--- src/rtl/mag_pkg.sv ---
// Shared types for the magnitude peak detector: FSM states and the event record.
// Event fields are sized for the widest supported instance; narrower instances zero-extend.
package mag_pkg;

  localparam int PKG_WIDTH   = 16;
  localparam int PKG_TSWIDTH = 32;
  localparam int PKG_LWIDTH  = 16;

  typedef enum logic [1:0] {
    IDLE = 2'd0,
    PEAK = 2'd1,
    HOLD = 2'd2
  } peak_state_t;

  typedef struct packed {
    logic [PKG_WIDTH-1:0]   peak;
    logic [PKG_TSWIDTH-1:0] tstamp;
    logic [PKG_LWIDTH-1:0]  len;
  } peak_event_t;

endpackage

--- src/rtl/event_buffer.sv ---
// One-entry valid/ready event register. A new event is accepted when the slot is empty
// or being drained this cycle; otherwise it is dropped and the sticky overrun flag set.
module event_buffer
  import mag_pkg::*;
(
  input  logic        clk,
  input  logic        reset,
  input  logic        load,
  input  peak_event_t ev,
  input  logic        ready,
  output logic        valid,
  output peak_event_t data,
  output logic        overrun
);

  always_ff @(posedge clk) begin
    if (reset) begin
      valid   <= 1'b0;
      data    <= '0;
      overrun <= 1'b0;
    end else if (load) begin
      if (!valid || ready) begin
        valid <= 1'b1;
        data  <= ev;
      end else begin
        overrun <= 1'b1;
      end
    end else if (valid && ready) begin
      valid <= 1'b0;
    end
  end

endmodule

--- src/rtl/mag_peak_detect.sv ---
// Streaming hysteresis peak detector: tracks each excursion above thr_hi until it falls
// below thr_lo, then emits {peak, timestamp, length} through a one-entry output buffer.
module mag_peak_detect
  import mag_pkg::*;
#(
  parameter int WIDTH   = PKG_WIDTH,
  parameter int TSWIDTH = PKG_TSWIDTH,
  parameter int LWIDTH  = PKG_LWIDTH,
  parameter int HOLDOFF = 8
) (
  input  logic               clk,
  input  logic               reset,
  input  logic               sink_valid,
  input  logic [WIDTH-1:0]   sink_mag,
  input  logic [WIDTH-1:0]   thr_hi,
  input  logic [WIDTH-1:0]   thr_lo,
  output logic               source_valid,
  input  logic               source_ready,
  output logic [WIDTH-1:0]   source_peak,
  output logic [TSWIDTH-1:0] source_time,
  output logic [LWIDTH-1:0]  source_len,
  output logic               overrun
);

  localparam int HCW = (HOLDOFF > 0) ? $clog2(HOLDOFF + 1) : 1;

  peak_state_t        state, state_nxt;
  logic [TSWIDTH-1:0] ts_cnt;
  logic [HCW-1:0]     hold_cnt;
  logic [WIDTH-1:0]   peak_max;
  logic [TSWIDTH-1:0] peak_ts;
  logic [LWIDTH-1:0]  exc_len;
  logic               start_hit, end_hit, close_evt;
  peak_event_t        ev, out_ev;

  function automatic logic [LWIDTH-1:0] sat_inc(input logic [LWIDTH-1:0] v);
    return (&v) ? v : v + 1'b1;
  endfunction

  assign start_hit = (sink_mag >= thr_hi);
  assign end_hit   = (sink_mag < thr_lo);
  assign close_evt = sink_valid && (state == PEAK) && end_hit;

  always_comb begin
    state_nxt = state;
    if (sink_valid) begin
      case (state)
        IDLE:    if (start_hit) state_nxt = PEAK;
        PEAK:    if (end_hit) state_nxt = (HOLDOFF == 0) ? IDLE : HOLD;
        HOLD:    if (hold_cnt <= HCW'(1)) state_nxt = IDLE;
        default: state_nxt = IDLE;
      endcase
    end
  end

  always_ff @(posedge clk) begin
    if (reset) begin
      state    <= IDLE;
      ts_cnt   <= '0;
      hold_cnt <= '0;
    end else begin
      state <= state_nxt;
      if (sink_valid) begin
        ts_cnt <= ts_cnt + 1'b1;
        if (state == PEAK && end_hit) hold_cnt <= HCW'(HOLDOFF);
        else if (state == HOLD) hold_cnt <= hold_cnt - 1'b1;
      end
    end
  end

  // Excursion payload: overwritten at every start, so it carries no reset.
  always_ff @(posedge clk) begin
    if (sink_valid) begin
      if (state == IDLE && start_hit) begin
        peak_max <= sink_mag;
        peak_ts  <= ts_cnt;
        exc_len  <= LWIDTH'(1);
      end else if (state == PEAK && !end_hit) begin
        exc_len <= sat_inc(exc_len);
        if (sink_mag > peak_max) begin
          peak_max <= sink_mag;
          peak_ts  <= ts_cnt;
        end
      end
    end
  end

  always_comb begin
    ev = '0;
    ev.peak[WIDTH-1:0]     = peak_max;
    ev.tstamp[TSWIDTH-1:0] = peak_ts;
    ev.len[LWIDTH-1:0]     = exc_len;
  end

  event_buffer u_event_buffer (
    .clk     (clk),
    .reset   (reset),
    .load    (close_evt),
    .ev      (ev),
    .ready   (source_ready),
    .valid   (source_valid),
    .data    (out_ev),
    .overrun (overrun)
  );

  assign source_peak = out_ev.peak[WIDTH-1:0];
  assign source_time = out_ev.tstamp[TSWIDTH-1:0];
  assign source_len  = out_ev.len[LWIDTH-1:0];

endmodule
--- config.mk ---
export PLATFORM = ihp-sg13g2
export DESIGN_NAME = mag_peak_detect
export DESIGN_NICKNAME = d
export VERILOG_FILES = /design/src/rtl/mag_pkg.sv /design/src/rtl/event_buffer.sv /design/src/rtl/mag_peak_detect.sv
export SDC_FILE = /design/constraint.sdc
export NUM_CORES = 1
export LEC_CHECK = 0
export BUFFER_PORTS_ARGS = -buffer_cell sg13g2_buf_4
export CAP_MARGIN = 20
export CORE_MARGIN = 24
export CORE_UTILIZATION = 55
export CTS_CLUSTER_DIAMETER = 120
export DETAILED_ROUTE_END_ITERATION = 6
export GPL_ROUTABILITY_DRIVEN = 0
export PLACE_DENSITY_LB_ADDON = 0.12
export SKIP_CTS_REPAIR_TIMING = 1
export SYNTH_ARGS = -nofsm -noshare
export SYNTH_HDL_FRONTEND = slang
export SYNTH_SLANG_ARGS = --single-unit
--- constraint.sdc ---
create_clock -name clk -period 4.7 [get_ports clk]
set_clock_uncertainty 0.2 [all_clocks]
set_input_delay 0.235 -clock clk [delete_from_list [all_inputs] [get_ports clk]]
set_output_delay 0.235 -clock clk [all_outputs]
set_load 0.02 [all_outputs]
==> run metrics, run 1 <==
global-route wire length before repair=44100 µm; Cell variety after synth=40; non-filler cells, final=1236; die width=217 µm; Max stage delay on crit path=0.37 ns; number of vias per cell=5.37; sequential area share after synthesis=52.6%; WS Path Type=in2reg; post-synthesis cell area=0.0157 mm²; Setup-failing EPs final=0; CTS buffer count=49; clock slew at reported path FFs=0.03 ns; routed length on Metal2=15700 µm; clock root buffer master=buf_8; CTS tree=done; Fin Setup TNS=0 ns; Worst-Skew Late Latency=0.38 ns; full die area=0.0470 mm²; final WL=27900 µm; dominant synthesized flop cell=dfrbpq_1; via count=6639; area leader, netlist=dfrbpq_1; synthesis-to-finish area growth=27.3%; FF+latch area=0.00823 mm²; Multi-input gate area=0.00637 mm²; Top Family by Delay on Critical Path=buffers and inverters; max-fanout violation count=1; CP Max Fanout=8; initial antenna violation count=0; Final Total Pwr=3.90 mW; failing checks=fanout limit; DRC Markers=0; PD cells=196 mW/mm²; ANT cells=0; Synth Register Bits=168; Placed Area=0.0181 mm²; final number of max-transition violations=0; worst vdd ir=2370 µV; unrepaired setup endpoints after global routing=false; Slew @ Worst Pin=0.543 ns; fmax=0.372 GHz; final worst path period share=57.3%; Detail Placement HPWL=21700 µm; compound-cell area share of the yosys netlist=9.58%; Pleak=597 nW; fillers=1236; XOR/XNOR share of the synthesized area=3.89%; Pint=3.23 mW; Buf/Inv on CP=8; H-tree depth=5; clk sink count=168; global routing usage on Metal3=12.0%; Clock Path Buffers=3; Design Area, Final=0.0199 mm²; Overflow after GRT=0; Sw Share=17.0%; ranking of synthesized cells by area=dfrbpq_1 (53%), nand2b_1 (5.6%), a21oi_1 (5.5%), nand2_1 (4.5%), mux2_2 (3.3%); Metal3 WL post-DR=11600 µm; DR pass1 iterations=5; largest family of logic cells by synthesized area=simple AND/OR/NAND/NOR gates; CP max stage cell=dlygate4sd3_1; Reg power frac=54.5%; Critical Path Source Type=primary input; Metal4 wire length=640 µm; crit-path cells=dlygate4sd3_1 > buf_4 > inv_1 > o21ai_1 > a221oi_1 > and2_1 > a22oi_1 > nor3_2 > buf_1 > buf_1 > buf_1 > buf_1 > buf_1 > nand2_1 > a21oi_1; Final #Nets=1282; Cells after DPL=1161; Synth Area per Inst=17.6 µm²; Overall Global Routing Usage=7.84%; Place WS=1.97 ns; # rows=43; Ports=118; outcome=finished, violations left; CP required=4.74 ns; nature of the critical path endpoint=register; post-synthesis mux area share=6.21%; Comb pwr share=7.8%; Iteration-0 DRC Markers=360; final core utilization=72.8%; Fin Hold WS=0.0169 ns; Final ANT Viol Nets=0; vias in the first global route=6894; arrival time worst endpoint=2.73 ns; Top Usage Layer GRT=Metal2; die height=217 µm; Metal2 Usage GRT=20.2%; clock network fraction of total power=37.7%; pin count of the biggest net entering global routing=17; Initial Util=57.2%; Syn. warnings=1; # Taps=0; Post-synth top cells=dfrbpq_1 (168), nand2_1 (98), nand2b_1 (96); Worst Hold Class=in2reg; most common cell in the netlist=dfrbpq_1; WL per Instance=22.6 µm; simple-gate area share of the yosys netlist=21.0%; Core ar.=0.0274 mm²; Metal4 GRT Util=0.0739%; Final min period=2.69 ns; Final WS setup=2.01 ns; final hold viol count=0; port bufs=117; area share of the largest cell type after synthesis=52.6%; max_cap viols=0; slew margin rel.=78.3%; net switching power=664 µW; share of cells above drive strength 1=16.6%; Post-Syn Instances=889; Most common cell on crit path=buf_1
[final cells by class]
cell class / count / share of cell area (%)
Multi-Input combinational cell: 622 / 32.0
Clock buffer: 49 / 7.55
Inverter: 36 / 1.02
Tie cell: 168 / 6.12
Sequential cell: 168 / 41.3
Timing Repair Buffer: 185 / 11.8
Clock inverter: 8 / 0.218
[logic make-up (layout without fill, tap and decap cells)]
family,after synthesis,after routing
compound gates,153,153
xor+xnor,42,42
mux,51,51
flops,168,168
buf+inv,98,278
simple gates,376,376
other cells,1,168
[flip-flops by register name (all words and copies together), names as in the netlist]
signal                  count
state                       2
ts_cnt                     32
u_event_buffer.overrun      1
u_event_buffer.data        64
u_event_buffer.valid        1
hold_cnt                    4
exc_len                    16
peak_max                   16
peak_ts                    32
[power by group through the flow]
stage / combinational [mW] / sequential, mW / clock, mW
after global placement: 0.285 / 2.14 / 0
after detailed placement: 0.289 / 2.14 / 0
final: 0.303 / 2.12 / 1.47
after global routing: 0.338 / 2.13 / 1.56
after CTS: 0.291 / 2.12 / 1.49
after floorplan: 0.242 / 2.12 / 0
[per-layer routing]
| layer | vias up | part of all wire [%] |
|---|---|---|
| Metal1 | 3637 | - |
| Metal2 | 2904 | 56 |
| Metal3 | 98 | 41 |
| Metal4 | 0 | 2.3 |
| Metal5 | - | 0 |
[worst reg2reg max path, stage by stage (launching register included)]
cell      delay, ns
dfrbpq_1       0.20
xor2_1         0.12
nor4_2         0.16
nand4_1        0.23
nor4_1         0.28
nor4_1         0.13
nor4_2         0.15
or2_2          0.17
buf_1          0.23
buf_1          0.27
mux2_1         0.22
[placed cells by master (no fill, tap or decap), drive strengths merged]
cell type,synthesis,layout
a21o,2,2
a21oi,95,95
a221oi,16,16
a22oi,10,10
and2,6,6
and3,3,3
and4,6,6
buf,62,216
dfrbpq,168,168
dlygate4sd3,0,18
inv,36,44
mux2,51,51
nand2,99,99
nand2b,96,96
nand3,20,20
nand3b,2,2
nand4,12,12
nor2,69,69
nor2b,21,21
nor3,19,19
nor4,11,11
o21ai,30,30
or2,8,8
or3,3,3
or4,1,1
tiehi,1,168
xnor2,28,28
xor2,14,14
[final timing paths]
check / startpoint / endpoint / slack, ns / cells after the start
worst max-delay path: sink_mag[13] / u_event_buffer.data[38] / 2.01 / 15
worst max register to register: peak_max[15] / peak_max[11] / 2.22 / 10
worst min-delay path: sink_mag[15] / peak_max[15] / 0.02 / 3
worst min register to register: peak_ts[20] / u_event_buffer.data[36] / 0.09 / 2
(Power assumes the default switching activity.)
==> run 2: changes to the inputs <==
--- a/config.mk
+++ b/config.mk
@@ -8,7 +8,7 @@
 export BUFFER_PORTS_ARGS = -buffer_cell sg13g2_buf_4
 export CAP_MARGIN = 20
 export CORE_MARGIN = 24
-export CORE_UTILIZATION = 55
+export CORE_UTILIZATION = 52
 export CTS_CLUSTER_DIAMETER = 120
 export DETAILED_ROUTE_END_ITERATION = 6
 export GPL_ROUTABILITY_DRIVEN = 0
==> constraint.sdc (replaced) <==
create_clock -name clk -period 2.2 [get_ports clk]
set_clock_uncertainty 0.2 [all_clocks]
set_input_delay 0.11 -clock clk [delete_from_list [all_inputs] [get_ports clk]]
set_output_delay 0.11 -clock clk [all_outputs]
set_load 0.02 [all_outputs]
==> run metrics, run 2 (same netlist as run 1, synthesis figures left out) <==
net switching power=1.43 mW; worst vdd ir=5310 µV; vias in the first global route=6865; number of vias per cell=5.26; Clock Path Buffers=3; Worst Setup SP=sink_mag[14]; Pleak=712 nW; final hold viol count=1; CTS tree=done; WL per Instance=22.2 µm; PD cells=413 mW/mm²; Final ANT Viol Nets=0; final WL=27800 µm; pin count of the biggest net entering global routing=17; fmax=0.470 GHz; Slew @ Worst Pin=0.328 ns; Ports=118; fillers=1411; Comb pwr share=8.1%; # rows=45; Core ar.=0.0295 mm²; CP Max Fanout=8; hold path depth=7; WS Path Type=in2reg; Overflow after GRT=0; Metal4 GRT Util=0%; H-tree depth=5; unrepaired setup endpoints after global routing=false; Worst-Skew Late Latency=0.38 ns; clk sink count=168; final number of max-transition violations=0; clock network fraction of total power=37.7%; # Taps=0; arrival time worst endpoint=2.18 ns; max-fanout violation count=1; initial antenna violation count=0; Fin Hold WS=-0.0139 ns; DR pass1 iterations=5; Top Usage Layer GRT=Metal2; clock root buffer master=buf_8; CTS buffer count=49; ANT cells=0; Setup-failing EPs final=0; final core utilization=68.7%; Sw Share=17.1%; Reg power frac=54.2%; max reg flops=64; most frequent cells in the layout=dfrbpq_1 (168), tiehi (168), buf_4 (118); DRC Markers=0; Largest Register=u_event_buffer.data; clock slew at reported path FFs=0.03 ns; die height=222 µm; slew margin rel.=86.9%; Final #Nets=1302; Final WS setup=0.0720 ns; Worst R2R Path Depth=13; Initial Util=53.1%; via count=6612; Final min period=2.13 ns; port bufs=117; failing checks=hold timing, fanout limit; Critical Path Source Type=primary input; Iteration-0 DRC Markers=298; Detail Placement HPWL=21600 µm; worst r2r src=peak_max[12]; final worst path period share=96.7%; Place WS=0.00989 ns; CP required=2.25 ns; synthesis-to-finish area growth=29.3%; outcome=finished, violations left; full die area=0.0491 mm²; share of cells above drive strength 1=18.0%; Metal2 Usage GRT=19.8%; global routing usage on Metal3=12.1%; max_cap viols=0; Overall Global Routing Usage=7.75%; top flop regs=u_event_buffer.data: 64 flops, peak_ts: 32 flops, ts_cnt: 32 flops; nature of the critical path endpoint=register; Worst Hold Class=in2reg; Pint=6.93 mW; global-route wire length before repair=44200 µm; die width=222 µm; Hold Path Origin=thr_hi[15]
-- run 2: cell types whose count changed in the layout (fill, tap and decap cells not counted), sizes merged --
cell and delta:
buf +19, dlygate4sd3 +1
-- run 2: routing by layer --
layer | wire, µm | vias up
Metal1 | - | 3687
Metal2 | 15500 | 2844
Metal3 | 11900 | 78
Metal4 | 488 | 3
Metal5 | 12 | -
-- run 2: path summary, 6_finish.rpt --
kind | end | slack [ns]
worst max-delay path | peak_ts[2] | 0.07
worst min-delay path | state[0] | -0.01
worst min register to register | u_event_buffer.overrun | 0.08
worst max register to register | peak_ts[2] | 0.08
-- run 2: layout make-up --
class,count,area (µm²),area share (%)
clock buffers,49,1500,7.43
inverters,36,203,1.00
clock inverters,8,43.5,0.215
multi-input cells,622,6410,31.7
repair buffers,205,2630,13.0
flip-flops and latches,168,8230,40.7
tie cells,168,1220,6.02
-- run 2: stage by stage --
stage | area, µm² | setup TNS [ns] | power [mW] | hold WS (ns) | cells
floorplan | 16900 | 0 | 5.04 | 0.0391 | 1056
global placement | 18300 | 0 | 5.19 | 0.0786 | 1176
detailed placement | 18300 | 0 | 5.21 | 0.0785 | 1176
CTS | 19900 | -0.00213 | 8.37 | -0.307 | 1233
global route | 20200 | 0 | 8.65 | 0.0249 | 1256
finish | 20200 | 0 | 8.36 | -0.0139 | 1256
-- run 2: power groups by stage --
stage	clock network (mW)	registers, mW	logic (mW)
detailed placement	0	4.57	0.639
global route	3.34	4.56	0.754
finish	3.15	4.53	0.677
floorplan	0	4.52	0.517
global placement	0	4.56	0.629
CTS	3.20	4.54	0.642
-- run 2: worst max-delay path, stage by stage --
cell           delay (ns)
dlygate4sd3_1        0.37
buf_4                0.10
nor2b_2              0.10
nor4_2               0.18
nand4_1              0.13
buf_2                0.12
buf_1                0.08
nor4_2               0.16
nor4_2               0.09
nor4_2               0.16
or2_2                0.15
buf_1                0.09
buf_8                0.09
buf_2                0.09
mux2_2               0.17
==> run 3: changes to the inputs <==
--- a/config.mk
+++ b/config.mk
@@ -8,7 +8,7 @@
 export BUFFER_PORTS_ARGS = -buffer_cell sg13g2_buf_4
 export CAP_MARGIN = 20
 export CORE_MARGIN = 24
-export CORE_UTILIZATION = 52
+export CORE_UTILIZATION = 55
 export CTS_CLUSTER_DIAMETER = 120
 export DETAILED_ROUTE_END_ITERATION = 6
 export GPL_ROUTABILITY_DRIVEN = 0
==> constraint.sdc (replaced) <==
create_clock -name clk -period 2.6 [get_ports clk]
set_clock_uncertainty 0.2 [all_clocks]
set_input_delay 0.13 -clock clk [delete_from_list [all_inputs] [get_ports clk]]
set_output_delay 0.13 -clock clk [all_outputs]
set_load 0.02 [all_outputs]
==> run metrics, run 3 (same netlist as run 1, synthesis figures left out) <==
Metal4 wire length=755 µm; Worst Hold Class=in2reg; uppermost layer routed=Metal4; final worst path period share=85.5%; port bufs=117; arrival time worst endpoint=2.27 ns; vias in the first global route=7004; final hold viol count=0; Initial Util=57.2%; pin count of the biggest net entering global routing=17; DRC Markers=0; die width=217 µm; fillers=1215; final WL=27900 µm; routed length on Metal2=15500 µm; nature of the critical path endpoint=register; Slew @ Worst Pin=0.393 ns; Worst R2R Path Depth=10; Final Total Pwr=7.05 mW; Pleak=599 nW; via count=6643; Place WS=0.344 ns; unrepaired setup endpoints after global routing=false; failing checks=fanout limit; # rows=43; Comb pwr share=7.9%; clk sink count=168; Design Area, Final=0.0200 mm²; Metal3 WL post-DR=11700 µm; WS Path Type=in2reg; CP Max Fanout=8; Fin Hold WS=0.0308 ns; CTS buffer count=49; Reg power frac=54.4%; Placed Area=0.0182 mm²; Final WS setup=0.376 ns; slew margin rel.=84.3%; top flop regs=u_event_buffer.data: 64 flops, peak_ts: 32 flops, ts_cnt: 32 flops; reg2reg end=peak_max[2]; worst r2r src=peak_max[15]; Worst-Skew Late Latency=0.37 ns; Sw Share=17.1%; clock slew at reported path FFs=0.03 ns; H-tree depth=5; Largest Register=u_event_buffer.data; CP endpoint=peak_max[2]; full die area=0.0470 mm²; Clock Path Buffers=3; max reg flops=64; Core ar.=0.0274 mm²; Detail Placement HPWL=21700 µm; fmax=0.450 GHz; Final min period=2.22 ns; number of vias per cell=5.34; CP required=2.65 ns; share of cells above drive strength 1=16.9%; reg-to-reg setup timing slack=0.38 ns; Iteration-0 DRC Markers=298; Pint=5.85 mW; Worst Setup SP=sink_mag[14]; max_cap viols=0; PD cells=352 mW/mm²; final core utilization=73.1%; final number of max-transition violations=0; most frequent cells in the layout=dfrbpq_1 (168), tiehi (168), buf_4 (117); non-filler cells, final=1245; Overall Global Routing Usage=7.97%; clock network fraction of total power=37.7%; CTS tree=done; Critical Path Source Type=primary input; worst vdd ir=5550 µV; clock root buffer master=buf_8; outcome=finished, violations left; synthesis-to-finish area growth=27.8%; initial antenna violation count=0; ANT cells=0; WL per Instance=22.4 µm; net switching power=1.20 mW; # Taps=0; Ports=118; Cells after DPL=1169; max-fanout violation count=1; DR pass1 iterations=4; Fin Setup TNS=0 ns; Final #Nets=1291; global-route wire length before repair=44500 µm; die height=217 µm; Setup-failing EPs final=0; Final ANT Viol Nets=0; Overflow after GRT=0
run 3: cell count changes in the layout (fill, tap and decap cells not counted), sizes merged:
cell	previous run	this run
buf	235	224
run 3: final cells by class:
class	instances	area [µm²]	share of cell area, %
inverters	36	203	1.02
flip-flops and latches	168	8230	41.1
multi-input cells	622	6370	31.8
clock buffers	49	1500	7.52
tie cells	168	1220	6.09
clock inverters	8	43.5	0.218
repair buffers	194	2440	12.2
run 3: routing by layer:
layer   vias up  track usage [%]
Metal5        -                0
Metal1     3668                -
Metal2     2879             20.1
Metal3       96             12.4
Metal4        0            0.249
run 3: worst max-delay path, cell delays in order:
cell,delay [ns]
dlygate4sd3_1,0.36
buf_4,0.10
nor2b_2,0.10
nor4_2,0.19
nand4_1,0.23
nor4_1,0.25
nor4_1,0.11
nor4_2,0.14
or2_2,0.17
buf_1,0.11
buf_1,0.18
mux2_1,0.20
run 3: power groups by stage:
stage	logic, mW	clock network, mW	registers (mW)
final	0.555	2.66	3.83
after global routing	0.615	2.82	3.86
after CTS	0.531	2.70	3.84
after detailed placement	0.526	0	3.87
after global placement	0.518	0	3.86
after floorplan	0.438	0	3.83
run 3: how the worst min path moves through the flow:
| stage | startpoint | end | slack, ns | depth (start not counted) |
|---|---|---|---|---|
| 6_report | thr_hi[15] | state[0] | 0.03 | 7 |
| 5_1_grt | thr_hi[15] | state[0] | 0.05 | 7 |
| 4_1_cts | reset | u_event_buffer.data[62] | -0.28 | 2 |
| 3_5_place_dp | peak_ts[17] | u_event_buffer.data[33] | 0.09 | 2 |
| 3_3_place_gp | peak_ts[4] | u_event_buffer.data[20] | 0.09 | 2 |
| 2_1_floorplan | sink_mag[0] | peak_max[0] | 0.06 | 1 |
